==> config.mk <==
export PLATFORM = ihp-sg13g2
export DESIGN_NAME = ddr_page_sequencer
export DESIGN_NICKNAME = d
export VERILOG_FILES = /design/src/rtl/ddr_page_sequencer.sv
export SDC_FILE = /design/constraint.sdc
export NUM_CORES = 1
export LEC_CHECK = 0
export BUFFER_PORTS_ARGS = -buffer_cell sg13g2_buf_4
export CAP_MARGIN = 20
export CORE_MARGIN = 35
export CORE_UTILIZATION = 56
export DETAILED_ROUTE_END_ITERATION = 10
export GPL_ROUTABILITY_DRIVEN = 1
export PLACE_DENSITY = 0.83
export SYNTH_ARGS = -nofsm -noshare
export SYNTH_HDL_FRONTEND = slang
export SYNTH_SLANG_ARGS = --single-unit
==> constraint.sdc <==
create_clock -name clk -period 6.6 [get_ports clk]
set_input_delay 1.32 -clock clk [delete_from_list [all_inputs] [get_ports clk]]
set_output_delay 1.32 -clock clk [all_outputs]
set_load 0.01 [all_outputs]
==> src/rtl/ddr_page_sequencer.sv <==
// Page-transaction sequencer that shares one DdrCtl1 instruction port between two requesters.
// Each access issues address, data and command instructions, then waits for ddr_ready and acks.
module ddr_page_sequencer #(
  parameter int         TIMEOUT = 4096,
  parameter logic [3:0] OP_NOP  = 4'd0,
  parameter logic [3:0] OP_LA0  = 4'd1,
  parameter logic [3:0] OP_LA1  = 4'd2,
  parameter logic [3:0] OP_LA2  = 4'd3,
  parameter logic [3:0] OP_LA3  = 4'd4,
  parameter logic [3:0] OP_LD0  = 4'd5,
  parameter logic [3:0] OP_LD1  = 4'd6,
  parameter logic [3:0] OP_LD2  = 4'd7,
  parameter logic [3:0] OP_LD3  = 4'd8,
  parameter logic [3:0] OP_RDP  = 4'd9,
  parameter logic [3:0] OP_WRP  = 4'd10
) (
  input  logic        clk,
  input  logic        rst,
  input  logic        req_a,
  input  logic        we_a,
  input  logic [31:0] addr_a,
  input  logic [31:0] wdata_a,
  output logic        ack_a,
  output logic [31:0] rdata_a,
  input  logic        req_b,
  input  logic        we_b,
  input  logic [31:0] addr_b,
  input  logic [31:0] wdata_b,
  output logic        ack_b,
  output logic [31:0] rdata_b,
  output logic [11:0] ddr_inst,
  output logic        ddr_inst_en,
  input  logic [31:0] ddr_page,
  input  logic        ddr_ready,
  output logic        busy,
  output logic        error
);

  typedef enum logic [2:0] {IDLE, ADDR, DATA, CMD, HOLD, WAIT, RESP} state_t;

  localparam logic [15:0] TIMEOUT_W = 16'(TIMEOUT);

  state_t      state;
  logic [1:0]  idx;
  logic        sel;        // 1 = requester b owns the current transaction
  logic        rr;         // 1 = b wins the next tie
  logic        we_reg;
  logic [31:0] addr_reg;
  logic [31:0] wdata_reg;
  logic [31:0] last_addr;
  logic        last_valid;
  logic [15:0] wdog;

  logic        grant_b;
  logic        g_we;
  logic        g_hit;
  logic [31:0] g_addr;
  logic [31:0] g_wdata;

  function automatic logic [7:0] byte_sel(input logic [31:0] w, input logic [1:0] k);
    byte_sel = w[{k, 3'b000} +: 8];
  endfunction

  function automatic logic [3:0] la_op(input logic [1:0] k);
    case (k)
      2'd0:    la_op = OP_LA0;
      2'd1:    la_op = OP_LA1;
      2'd2:    la_op = OP_LA2;
      default: la_op = OP_LA3;
    endcase
  endfunction

  function automatic logic [3:0] ld_op(input logic [1:0] k);
    case (k)
      2'd0:    ld_op = OP_LD0;
      2'd1:    ld_op = OP_LD1;
      2'd2:    ld_op = OP_LD2;
      default: ld_op = OP_LD3;
    endcase
  endfunction

  always_comb begin
    grant_b = req_b && (!req_a || rr);
    g_we    = grant_b ? we_b    : we_a;
    g_addr  = grant_b ? addr_b  : addr_a;
    g_wdata = grant_b ? wdata_b : wdata_a;
    g_hit   = last_valid && (g_addr == last_addr);
  end

  assign busy = (state != IDLE);

  // Instruction outputs are loaded on the edge that enters an issuing state, so they line up with it.
  always_ff @(posedge clk or posedge rst) begin
    if (rst) begin
      state       <= IDLE;
      idx         <= 2'd0;
      sel         <= 1'b0;
      rr          <= 1'b0;
      we_reg      <= 1'b0;
      addr_reg    <= 32'h0;
      wdata_reg   <= 32'h0;
      last_addr   <= 32'h0;
      last_valid  <= 1'b0;
      wdog        <= 16'h0;
      ddr_inst    <= {OP_NOP, 8'h00};
      ddr_inst_en <= 1'b0;
      ack_a       <= 1'b0;
      ack_b       <= 1'b0;
      rdata_a     <= 32'h0;
      rdata_b     <= 32'h0;
      error       <= 1'b0;
    end else begin
      ack_a       <= 1'b0;
      ack_b       <= 1'b0;
      ddr_inst    <= {OP_NOP, 8'h00};
      ddr_inst_en <= 1'b0;
      case (state)
        IDLE: begin
          if (ddr_ready && (req_a || req_b)) begin
            sel         <= grant_b;
            rr          <= ~grant_b;
            we_reg      <= g_we;
            addr_reg    <= g_addr;
            wdata_reg   <= g_wdata;
            idx         <= 2'd0;
            ddr_inst_en <= 1'b1;
            if (!g_hit) begin
              state    <= ADDR;
              ddr_inst <= {OP_LA0, g_addr[7:0]};
            end else if (g_we) begin
              state    <= DATA;
              ddr_inst <= {OP_LD0, g_wdata[7:0]};
            end else begin
              state    <= CMD;
              ddr_inst <= {OP_RDP, 8'h00};
            end
          end
        end
        ADDR: begin
          ddr_inst_en <= 1'b1;
          if (idx == 2'd3) begin
            idx        <= 2'd0;
            last_addr  <= addr_reg;
            last_valid <= 1'b1;
            if (we_reg) begin
              state    <= DATA;
              ddr_inst <= {OP_LD0, wdata_reg[7:0]};
            end else begin
              state    <= CMD;
              ddr_inst <= {OP_RDP, 8'h00};
            end
          end else begin
            idx      <= idx + 2'd1;
            ddr_inst <= {la_op(idx + 2'd1), byte_sel(addr_reg, idx + 2'd1)};
          end
        end
        DATA: begin
          ddr_inst_en <= 1'b1;
          if (idx == 2'd3) begin
            idx      <= 2'd0;
            state    <= CMD;
            ddr_inst <= {OP_WRP, 8'h00};
          end else begin
            idx      <= idx + 2'd1;
            ddr_inst <= {ld_op(idx + 2'd1), byte_sel(wdata_reg, idx + 2'd1)};
          end
        end
        CMD: begin
          state <= HOLD;
          wdog  <= 16'h0;
        end
        HOLD: state <= WAIT;
        WAIT: begin
          if (ddr_ready) begin
            state <= RESP;
            ack_a <= ~sel;
            ack_b <= sel;
            if (!we_reg) begin
              if (sel) rdata_b <= ddr_page;
              else     rdata_a <= ddr_page;
            end
          end else begin
            wdog <= wdog + 16'd1;
            if (wdog + 16'd1 == TIMEOUT_W) begin
              // A stuck controller leaves the page state unknown, so force a full re-address.
              error      <= 1'b1;
              last_valid <= 1'b0;
              state      <= RESP;
              ack_a      <= ~sel;
              ack_b      <= sel;
            end
          end
        end
        RESP:    state <= IDLE;
        default: state <= IDLE;
      endcase
    end
  end

endmodule

==> summary.txt, run 1 <==
Critical path
  – WP data arrival: roughly 3.2 ns
  – Cells along the critical path: buf_4 -> nand2b_1 -> buf_1 -> buf_1 -> nand4_1 -> nand4_1 -> or4_1 -> nor4_2 -> buf_1 -> buf_1 -> a21o_1 -> nand3_1
  – CP endpoint kind: flip-flop
  – CP delay by family, top: simple AND/OR/NAND/NOR gates
  – CP most frequent cell: buf_1
  – CP bufs+invs: 5
  – Startpoint Class: input pin
  – Req. time, crit path: 6.76 ns
  – Slowest-stage cell, CP: buf_1
  – Largest stage delay on the critical path: 0.24 ns
  – CP Max Fanout: 8
  – CP Class: input pin to flip-flop

Timing
  – Worst-Margin Slew: 0.7007 ns
  – Max Fclk: between 300 and 400 MHz
  – Total Neg Setup Slack: 0 ns
  – RSZ-0062 raised after global routing: no
  – Slew Limit Fails: 0
  – Setup Viol. Count Final: 0
  – Hold Fails Final Rpt: 0
  – Pins over their fanout limit: 0
  – Tcrit/Tclk final: 46.79%
  – Min cycle time layout: between 3 and 4 ns
  – Final setup margin: around 3.5 ns
  – Clk_skew: between 0.01 and 0.015 ns
  – Hold Slack: between 0.2 and 0.3 ns
  – Slew headroom: 72.06%

CTS
  – Root buffer selected by CTS: buf_8
  – Hold Buf Count CTS: 0
  – H-tree depth: 2
  – Clock slew at reported path FFs: 0.03 ns
  – Total CTS buffers: 31
  – Sink Count: roughly 200
  – Post-CTS sizing: 0
  – Clock tree from TritonCTS: built
  – Clock Tree Buf Depth: 3
  – Post-CTS Setup Inserts: 0
  – Worst-Skew Late Latency: ~0.3 ns

Synthesis
  – Syn Nets: approximately 1.1k
  – YS warnings: 1
  – Seq cells post-synth: approximately 200
  – Mapped Area: 18860 um^2
  – Seq/Total Area, Yosys: 52.22%
  – Distinct cell type count after synthesis: 34
  – Cells after Synth: about 970
  – Avg Inst Size Synth: ~19 um^2

Floorplan
  – Die area: about 64000 um^2
  – # Taps: 0
  – Die span in x: around 250 um
  – Starting Density: 57.88%
  – Core box area: 32580 um^2
  – IO Pins: about 250
  – Number of cell rows: between 40 and 50
  – DIE HEIGHT: 253.5 um

Routing
  – WL Metal2: roughly 24000 um
  – Uppermost layer routed: Metal4
  – Metal4 routed WL: between 1500 and 2000 um
  – Routed Antenna Nets: 0
  – Wirelength, routed: about 48000 um
  – DRC Markers: 0
  – Drt first pass iters: 5
  – Routed vias/inst: around 6.6
  – Wire per inst: between 30 and 40 um
  – Starting DRT DRC Count: 460
  – Metal3 Wirelength: between 20000 and 25000 um
  – Via count: between 8k and 9k

Cells and area
  – Area delta synth->final: 26.44%
  – Most frequent cells in the layout: 247 x buf_4, 201 x dfrbpq_1, 188 x mux2_1, 103 x buf_1, 90 x o21ai_1
  – Diodes inserted: 0
  – Finished Layout Cells: 1282
  – Most common cell after layout, fill and taps aside: buf_4
  – Post-Layout Inst Area: approximately 24000 um^2
  – Nets: ~1.4k
  – Ratio of cells with drive above 1 in the final layout: between 20 and 25%
  – Final-layout fill cell count: ~1.3k

Placed design
  – Pre-CTS setup slack: about 3.3 ns
  – Hpwl dp: approximately 40000 um
  – Buffers on Ports: 247
  – Dpl cells: 1247
  – Placer Congestion: approximately 0.62
  – DP Area: between 20000 and 25000 um^2

Global route
  – Vias in the first global route: 8766
  – GRT overflow: 0
  – Initial antenna violation count: 0
  – GRT Util Overall: a little under a tenth
  – Global-route wire length before repair: roughly 70000 um
  – Largest net degree at the start of global routing: 9

Pwr
  – Pwr Density: around 210 nW/um^2
  – VDD IR-drop max: around 3200 uV
  – LEAKAGE: approximately 0.76 uW

Outcome
  – Status: finished, final reports clean

Worst hold path
  – HP Class: flip-flop to flip-flop

Job
  – MaxCap Viol Count: 0
-- kinds of logic (layout without fill, tap and decap cells) --
family | after synthesis | after routing | share of synthesized area, %
buf+inv | 112 | 427 | 5.408
simple gates | 260 | 260 | 12.86
xor+xnor | 20 | 20 | 1.540
mux | 188 | 188 | 18.09
flops | 201 | 201 | 52.22
compound gates | 186 | 186 | 9.881
-- layer usage --
metal	GRT usage, %	vias to the layer above
Metal1	-	4217
Metal3	15.42	268
Metal5	0	-
Metal4	0.3225	0
Metal2	23.20	4007
-- final timing paths --
check | start | endpoint | slack, ns | depth (start not counted)
hold reg to reg | error$_DFFE_PP0P_ | error$_DFFE_PP0P_ | 0.28 | 2
setup reg to reg | rr$_DFFE_PP0P_ | ddr_inst[3]$_DFF_PP0_ | 4.36 | 11
setup / recovery | req_a | ddr_inst[3]$_DFF_PP0_ | 3.51 | 12
hold / removal | error$_DFFE_PP0P_ | error$_DFFE_PP0P_ | 0.28 | 2
min in group asynchronous | rst | rdata_a[7]$_DFFE_PP0P_ | 1.38 | 2
max in group asynchronous | rst | last_addr[22]$_DFFE_PP0P_ | 3.86 | 8
-- through the flow --
| step | total power (uW) | util, % |
|---|---|---|
| after floorplan | 3381 | - |
| after global placement | 3922 | 68.77 |
| after detailed placement | 3962 | 68.77 |
| after CTS | 5017 | 73.19 |
| after global routing | 5206 | 73.19 |
| final | 5012 | 73.19 |
-- cell type report --
class | instances | area (um^2) | area share (%)
timing repair buffer | 350 | 4333 | 18.17
clock inverter | 1 | 5.443 | 0.02283
multi-input combinational | 654 | 7989 | 33.51
clock buffer | 34 | 1433 | 6.012
sequential | 201 | 9847 | 41.30
inverter | 42 | 234.1 | 0.9817
-- cells in the mapped netlist (all sizes together) --
| cell | n | area (um^2) |
|---|---|---|
| dfrbpq | 201 | 9847 |
| mux2 | 188 | 3411 |
| o21ai | 90 | 816.5 |
| buf | 70 | 785.6 |
| nand2 | 50 | 362.9 |
| a21oi | 49 | 444.5 |
| nor2b | 44 | 402.8 |
| inv | 42 | 234.1 |
| nor2 | 33 | 243.1 |
| nand4 | 32 | 348.4 |
| nand3 | 26 | 235.9 |
| a21o | 24 | 304.8 |
| nand2b | 17 | 154.2 |
| and2 | 14 | 127.0 |
| a221oi | 13 | 188.7 |
| nor4 | 12 | 152.4 |
| xor2 | 11 | 159.7 |
| a22oi | 10 | 108.5 |
| xnor2 | 9 | 130.6 |
| nand3b | 7 | 88.91 |
| nor3 | 7 | 78.02 |
| or4 | 5 | 72.58 |
| and4 | 4 | 58.06 |
| or2 | 4 | 36.29 |
| and3 | 3 | 38.10 |
| or3 | 2 | 25.40 |
-- worst register-to-register path, delay by kind of cell (launching register included) --
kind | cells | stage delay [ns]
simple gates | 6 | 0.94
buf+inv | 4 | 0.80
flops | 1 | 0.21
compound gates | 1 | 0.15
-- where the power goes --
group / internal (uW) / total, uW / switching (uW)
registers: 2370 / 2630 / 254
clock network: 690 / 1040 / 350
logic: 739 / 1350 / 607
No activity file was read; power rests on OpenSTA's default activity.
==> inputs of run 2 (changes only) <==
--- a/config.mk
+++ b/config.mk
@@ -5,13 +5,14 @@
 export SDC_FILE = /design/constraint.sdc
 export NUM_CORES = 1
 export LEC_CHECK = 0
+export ABC_AREA = 1
 export BUFFER_PORTS_ARGS = -buffer_cell sg13g2_buf_4
 export CAP_MARGIN = 20
 export CORE_MARGIN = 35
-export CORE_UTILIZATION = 56
+export CORE_UTILIZATION = 55
 export DETAILED_ROUTE_END_ITERATION = 10
 export GPL_ROUTABILITY_DRIVEN = 1
-export PLACE_DENSITY = 0.83
+export PLACE_DENSITY = 0.82
 export SYNTH_ARGS = -nofsm -noshare
 export SYNTH_HDL_FRONTEND = slang
 export SYNTH_SLANG_ARGS = --single-unit
==> constraint.sdc (replaced) <==
create_clock -name clk -period 3.21 [get_ports clk]
set_input_delay 0.642 -clock clk [delete_from_list [all_inputs] [get_ports clk]]
set_output_delay 0.642 -clock clk [all_outputs]
set_load 0.01 [all_outputs]
==> run 2 against run 1 <==
  * Wire length is 2.2% higher
  * Highest routed layer is now Metal5
  * Flip-flop and latch count stayed put
  * Critical path depth is 4 higher
  * Die area is 0.96% lower
  * Sequential power is 94% higher
  * Synthesized area is 3.1% lower
  * Via count is 11% higher
  * Combinational power is 76% higher
==> summary.txt, run 2 <==
Synthesis
  – Area leader, netlist: dfrbpq_1
  – Seq/Total Area, Yosys: 53.88% (+1.7 points)
  – Distinct cell type count after synthesis: 30 (-12%)
  – Top cells by area, synth: dfrbpq_1 54%, nand2_1 13%, o21ai_1 5.9%
  – Compound-Gate Fraction of Synth Area: 9.479% (-0.40 points)
  – Avg Inst Size Synth: 15.28 um^2 (-22%)
  – Xor/xnor share of the synthesized area: 1.191% (-0.35 points)
  – Largest family of logic cells by synthesized area: simple AND/OR/NAND/NOR gates
  – Syn Nets: 1363 (+20%)
  – Top cells by count, synth: 336 x nand2_1, 201 x dfrbpq_1, 119 x o21ai_1, 117 x inv_1, 102 x nand3_1
  – YS warnings: 1 (unchanged)
  – Main flop type after synthesis: dfrbpq_1
  – Seq cells post-synth: 201 (unchanged)
  – Multiplexer share of the synthesized area: 3.277% (-15 points)
  – Top cell type's share of synthesized area: 53.88% (+1.7 points)
  – Simple-Gate Fraction of Synth Area: 25.73% (+13 points)
  – Cells after Synth: 1196 (+24%)
  – Mapped Area: 18270 um^2 (-3.1%)
  – Most common cell in the netlist: nand2_1

Cells and area
  – Ratio of cells with drive above 1 in the final layout: 20.50% (-2.0 points)
  – Diodes inserted: 0 (unchanged)
  – Area delta synth->final: 28.77%
  – Final-layout fill cell count: 1428 (+6.6%)
  – Most frequent cells in the layout: 336 x nand2_1, 247 x buf_4, 201 x dfrbpq_1, 119 x o21ai_1, 117 x inv_1
  – Finished Layout Cells: 1527 (+19%)
  – Nets: 1692 (+17%)
  – Post-Layout Inst Area: 23530 um^2 (-1.3%)
  – Most common cell after layout, fill and taps aside: nand2_1

Outcome
  – Status: finished, final reports clean

Timing
  – RSZ-0062 raised after global routing: no
  – Slew Limit Fails: 0 (unchanged)
  – Setup Viol. Count Final: 0 (unchanged)
  – Clk_skew: 0.01039 ns (-0.001177 ns)
  – Max Fclk: 434.6 MHz
  – Tcrit/Tclk final: about 72%
  – Pins over their fanout limit: 0 (unchanged)
  – Min cycle time layout: roughly 2.3 ns
  – Slew headroom: 81.44% (+9.4 points)
  – Worst-Margin Slew: 0.4654 ns (-0.2353 ns)
  – Hold Fails Final Rpt: 0 (unchanged)
  – Total Neg Setup Slack: 0 ns (unchanged)

Placed design
  – DP Area: 22090 um^2 (-1.4%)
  – Hpwl dp: 40750 um (+2.9%)
  – Placer Congestion: 0.5855 (-5.2%)
  – Dpl cells: 1492 (+20%)
  – Buffers on Ports: 247 (unchanged)

Global route
  – Initial antenna violation count: 0 (unchanged)
  – GRT overflow: 0 (unchanged)
  – Global-route wire length before repair: 72350 um (+3.1%)
  – GRT Util Overall: 9.895% (+0.35 points)
  – Largest net degree at the start of global routing: 9 (unchanged)
  – Vias in the first global route: 9424 (+7.5%)

Routing
  – Wire per inst: 32.20 um (-14%)
  – Drt first pass iters: 4 (-1)
  – Routed Antenna Nets: 0 (unchanged)
  – DRC Markers: 0 (unchanged)
  – Starting DRT DRC Count: 664 (+44%)
  – Wirelength, routed: 49170 um (+2.2%)
  – Routed vias/inst: 6.162 (-7.0%)
  – Via count: 9410 (+11%)

Floorplan
  – Core box area: 32320 um^2 (-0.79%)
  – Starting Density: 56.54% (-1.3 points)
  – DIE HEIGHT: 252.3 um (-0.48%)
  – IO Pins: 248 (unchanged)
  – Number of cell rows: 47 (unchanged)
  – # Taps: 0 (unchanged)
  – Die span in x: 252.3 um (-0.48%)
  – Die area: 63650 um^2 (-0.96%)

Job
  – MaxCap Viol Count: 0 (unchanged)

Pwr
  – Combinational fraction of design power: 24.7% (-2.2 points)
  – Internal cell power: 7206 uW (+90%)
  – LEAKAGE: 0.7412 uW (-2.4%)
  – Clock power frac: 22.3% (+1.5 points)
  – Pwr Density: 409.9 nW/um^2 (+95%)
  – Reg power frac: 53.0% (+0.6 points)
  – Sw Share: 25.29% (+1.1 points)
  – Switching pwr: 2439 uW (+100%)
  – VDD IR-drop max: 10200 uV (+220%)

Critical path
  – Cells along the critical path: buf_4 -> buf_1 -> nand2_2 -> buf_1 -> buf_1 -> nand2b_1 -> nand2_1 -> xnor2_1 -> nand3_1 -> nor2_1 -> nand2_1 -> nor2_2 -> nand3_1 -> inv_4 -> nand3_1 -> nand2_1
  – CP Class: input pin to flip-flop
  – WP data arrival: 2.48 ns (-0.76 ns)
  – Critical path depth: 16 (+4)
  – CP endpoint kind: flip-flop
  – Req. time, crit path: 3.39 ns (-3.37 ns)
  – Startpoint Class: input pin
  – CP Max Fanout: 8 (unchanged)
  – Slowest-stage cell, CP: nand3_1
  – FF-to-FF End: ddr_inst[6]$_DFF_PP0_
  – Worst setup endpoint: ddr_inst[6]$_DFF_PP0_
  – Reg2Reg Depth: 16 (+5)
  – Critical path origin: req_b
  – CP delay by family, top: simple AND/OR/NAND/NOR gates
  – Largest stage delay on the critical path: 0.20 ns (-0.04 ns)
  – Setup slack, reg-to-reg: 1.11 ns (-3.25 ns)
  – Reg2Reg Launch Point: rr$_DFFE_PP0P_
  – CP bufs+invs: 5 (unchanged)

CTS
  – Post-CTS Setup Inserts: 0 (unchanged)
  – Clock Tree Buf Depth: 3 (unchanged)
  – Clock slew at reported path FFs: 0.03 ns (about the same)
  – Worst-Skew Late Latency: 0.30 ns (about the same)
  – Clock tree from TritonCTS: built
  – Root buffer selected by CTS: buf_8
  – H-tree depth: 2 (unchanged)
  – Hold Buf Count CTS: 0 (unchanged)
  – Sink Count: 201 (unchanged)
  – Total CTS buffers: 31 (unchanged)
  – Post-CTS sizing: 0 (unchanged)

Worst hold path
  – HP Class: flip-flop to flip-flop
-- run 2: changes by cell type in the layout (fill, tap and decap cells not counted), sizes merged, moves of 13 or more --
cell,change
nand2,+295
mux2,-155
inv,+81
nand3,+76
nor2,+50
nor2b,-36
nand4,-29
o21ai,+29
a21o,-17
nand2b,+14
a21oi,-13
-- run 2: kinds of logic (layout without fill, tap and decap cells) --
logic type / count (synthesis) / count (layout)
compound gates: 182 / 182
xor+xnor: 15 / 15
buf+inv: 173 / 504
simple gates: 592 / 592
flops: 201 / 201
mux: 33 / 33
-- run 2: cell type report --
class / instances / area (um^2) / area share, %
repair buffers: 346 / 4304 / 18.29
inverters: 123 / 693.1 / 2.945
multi-input cells: 822 / 7250 / 30.81
flip-flops and latches: 201 / 9847 / 41.84
clock buffers: 34 / 1433 / 6.091
clock inverters: 1 / 5.443 / 0.02313
-- run 2: how the worst min path moves through the flow --
stage                          startpoint         endpoint  slack, ns  cells past startpoint
after global placement    sel$_DFFE_PP0P_  ack_a$_DFF_PP0_       0.26                      1
final                     sel$_DFFE_PP0P_  ack_a$_DFF_PP0_       0.27                      1
after CTS                 sel$_DFFE_PP0P_  ack_a$_DFF_PP0_       0.27                      1
after floorplan           sel$_DFFE_PP0P_  ack_a$_DFF_PP0_       0.25                      1
after global routing      sel$_DFFE_PP0P_  ack_a$_DFF_PP0_       0.29                      1
after detailed placement  sel$_DFFE_PP0P_  ack_a$_DFF_PP0_       0.26                      1
-- run 2: metal layers --
layer   GRT usage [%]  wire length, um  up-vias
Metal5              0                6        -
Metal4         0.3967             2205        2
Metal3          15.32            21330      293
Metal2          24.87            25630     4430
Metal1              -                -     4685
-- run 2: power groups by stage --
stage          registers, uW  logic (uW)  clock network, uW
4_1_cts                 5110        2380               2150
3_3_place_gp            5110        2290                  0
3_5_place_dp            5120        2350                  0
2_1_floorplan           5060        1310                  0
5_1_grt                 5170        2630               2240
6_report                5110        2380               2150
-- run 2: through the flow --
step           worst slack (ns)  hold slack (ns)  total power (uW)  utilization (%)
2_1_floorplan            0.6303           0.2500              6372                -
3_3_place_gp             0.7341           0.2590              7398            68.36
3_5_place_dp             0.6748           0.2633              7473            68.36
4_1_cts                  0.9915           0.2672              9637            72.81
5_1_grt                  0.7591           0.2883             10040            72.81
6_report                 0.9089           0.2675              9645            72.81
==> inputs of run 3 (changes only) <==
==> constraint.sdc (replaced) <==
create_clock -name clk -period 2.26 [get_ports clk]
set_input_delay 0.452 -clock clk [delete_from_list [all_inputs] [get_ports clk]]
set_output_delay 0.452 -clock clk [all_outputs]
set_load 0.01 [all_outputs]
==> run 3 against run 2 <==
  * Wire length increased by 0.23%
  * Largest power group unchanged
  * Die area unchanged
  * Flip-flop and latch count unchanged
==> summary.txt, run 3 (synthesized netlist as in run 2, its figures left out) <==
Outcome
  – Status: finished, final reports clean

Pwr
  – VDD IR-drop max: 15260 uV (+50%)
  – Pwr Density: 578.3 nW/um^2 (+41%)
  – LEAKAGE: 0.7314 uW (-1.3%)

CTS
  – H-tree depth: 2 (unchanged)
  – Post-CTS Setup Inserts: 0 (unchanged)
  – Hold Buf Count CTS: 0 (unchanged)
  – Post-CTS sizing: 0 (unchanged)
  – Sink Count: 201 (unchanged)
  – Worst-Skew Late Latency: 0.30 ns (about the same)
  – Clock slew at reported path FFs: 0.03 ns (about the same)
  – Clock tree from TritonCTS: built
  – Root buffer selected by CTS: buf_8
  – Total CTS buffers: 31 (unchanged)
  – Clock Tree Buf Depth: 3 (unchanged)

Routing
  – Drt first pass iters: 4 (unchanged)
  – DRC Markers: 0 (unchanged)
  – Wirelength, routed: 49290 um (+0.23%)
  – Wire per inst: 31.84 um (-1.1%)
  – Starting DRT DRC Count: 646 (-2.7%)
  – Routed vias/inst: 6.110 (-0.84%)
  – Via count: 9459 (+0.52%)
  – Routed Antenna Nets: 0 (unchanged)

Floorplan
  – Starting Density: 56.54% (unchanged)
  – Die span in x: 252.3 um (unchanged)
  – # Taps: 0 (unchanged)
  – Die area: 63650 um^2 (unchanged)
  – DIE HEIGHT: 252.3 um (unchanged)
  – Core box area: 32320 um^2 (unchanged)
  – Number of cell rows: 47 (unchanged)
  – IO Pins: 248 (unchanged)

Global route
  – Initial antenna violation count: 0 (unchanged)
  – GRT overflow: 0 (unchanged)
  – GRT Util Overall: 9.903% (about the same)
  – Global-route wire length before repair: 72660 um (+0.44%)
  – Vias in the first global route: 9525 (+1.1%)
  – Largest net degree at the start of global routing: 9 (unchanged)

Critical path
  – Startpoint Class: flip-flop
  – CP Class: flip-flop to flip-flop
  – Largest stage delay on the critical path: 0.19 ns (about the same)
  – CP bufs+invs: 3 (-2)
  – CP most frequent cell: nand2_1
  – CP endpoint kind: flip-flop
  – Reg2Reg Launch Point: rr$_DFFE_PP0P_
  – Cells along the critical path: inv_4 -> nand2_2 -> nand2_2 -> buf_1 -> nand2_1 -> nand2_1 -> nand2_1 -> nand2_1 -> nand3_1 -> nor2_1 -> nand2_1 -> nor2_2 -> nand2_2 -> buf_1 -> a21oi_1 -> nand2_1
  – Req. time, crit path: 2.45 ns (-0.94 ns)
  – WP data arrival: 2.15 ns (-0.33 ns)
  – Critical path origin: rr$_DFFE_PP0P_
  – CP delay by family, top: simple AND/OR/NAND/NOR gates
  – Slowest-stage cell, CP: dfrbpq_1
  – CP Max Fanout: 8 (unchanged)

Worst hold path
  – Hold Startpoint: sel$_DFFE_PP0P_
  – HP Class: flip-flop to flip-flop

Timing
  – Tcrit/Tclk final: ~87%
  – Total Neg Setup Slack: 0 ns (unchanged)
  – Setup Viol. Count Final: 0 (unchanged)
  – RSZ-0062 raised after global routing: no
  – Final setup margin: 0.2963 ns (-0.6127 ns)
  – Hold Fails Final Rpt: 0 (unchanged)
  – Slew headroom: 82.03% (+0.59 points)
  – Slew Limit Fails: 0 (unchanged)
  – Min cycle time layout: ~2 ns
  – Pins over their fanout limit: 0 (unchanged)
  – Max Fclk: 509.2 MHz
  – Worst-Margin Slew: 0.4505 ns (-0.01483 ns)
  – Clk_skew: 0.006148 ns (-0.004243 ns)

Placed design
  – Pre-CTS setup slack: 0.06093 ns (-0.6139 ns)
  – Buffers on Ports: 247 (unchanged)
  – Hpwl dp: 41090 um (+0.83%)
  – Placer Congestion: 0.5927 (+1.2%)
  – Dpl cells: 1513 (+1.4%)

Cells and area
  – Most common cell after layout, fill and taps aside: nand2_1
  – Util after Layout: 73.44% (+0.63 points)
  – Nets: 1713 (+1.2%)
  – Ratio of cells with drive above 1 in the final layout: 20.99% (+0.50 points)
  – Area delta synth->final: 29.88%
  – Most frequent cells in the layout: 336 x nand2_1, 249 x buf_4, 201 x dfrbpq_1, 119 x o21ai_1, 117 x inv_1
  – Final-layout fill cell count: 1416 (-0.84%)
  – Diodes inserted: 0 (unchanged)
  – Finished Layout Cells: 1548 (+1.4%)

Job
  – MaxCap Viol Count: 0 (unchanged)
-- run 3: through the flow --
step / hold WS, ns / total power [uW] / instance area, um^2
detailed placement: 0.2640 / 10640 / 22300
global route: 0.3005 / 14280 / 23740
finish: 0.2680 / 13730 / 23740
floorplan: 0.2500 / 9035 / 18280
global placement: 0.2587 / 10540 / 22300
CTS: 0.2697 / 13710 / 23740
-- run 3: area by class of cell --
type                    count  area, um^2  area share (%)
clock buffers              34        1433           6.039
clock inverters             1       5.443         0.02293
inverters                 123       696.7           2.935
multi-input cells         822        7250           30.55
flip-flops and latches    201        9847           41.48
repair buffers            367        4503           18.97
-- run 3: layer usage --
layer | wire length [um] | share of wire, % | global-route usage (%) | vias up
Metal1 | - | - | - | 4728
Metal2 | 26420 | 54 | 25.29 | 4441
Metal3 | 21010 | 43 | 14.97 | 288
Metal4 | 1834 | 3.7 | 0.4430 | 2
Metal5 | 24 | 0.049 | 0 | -
-- run 3: path summary, 6_finish.rpt --
kind	to	slack, ns	cells past startpoint
max	ddr_inst[1]$_DFF_PP0_	0.30	16
min	ack_a$_DFF_PP0_	0.27	1
max reg2reg	ddr_inst[1]$_DFF_PP0_	0.30	16
min reg2reg	ack_a$_DFF_PP0_	0.27	1
max in group asynchronous	rdata_b[16]$_DFFE_PP0P_	1.13	5
min in group asynchronous	wdata_reg[15]$_DFFE_PP0P_	0.56	3
-- run 3: where the power goes --
part           total (uW)  internal, uW  switching (uW)
clock                3050          2010            1030
sequential           7260          6690             567
combinational        3420          1550            1870
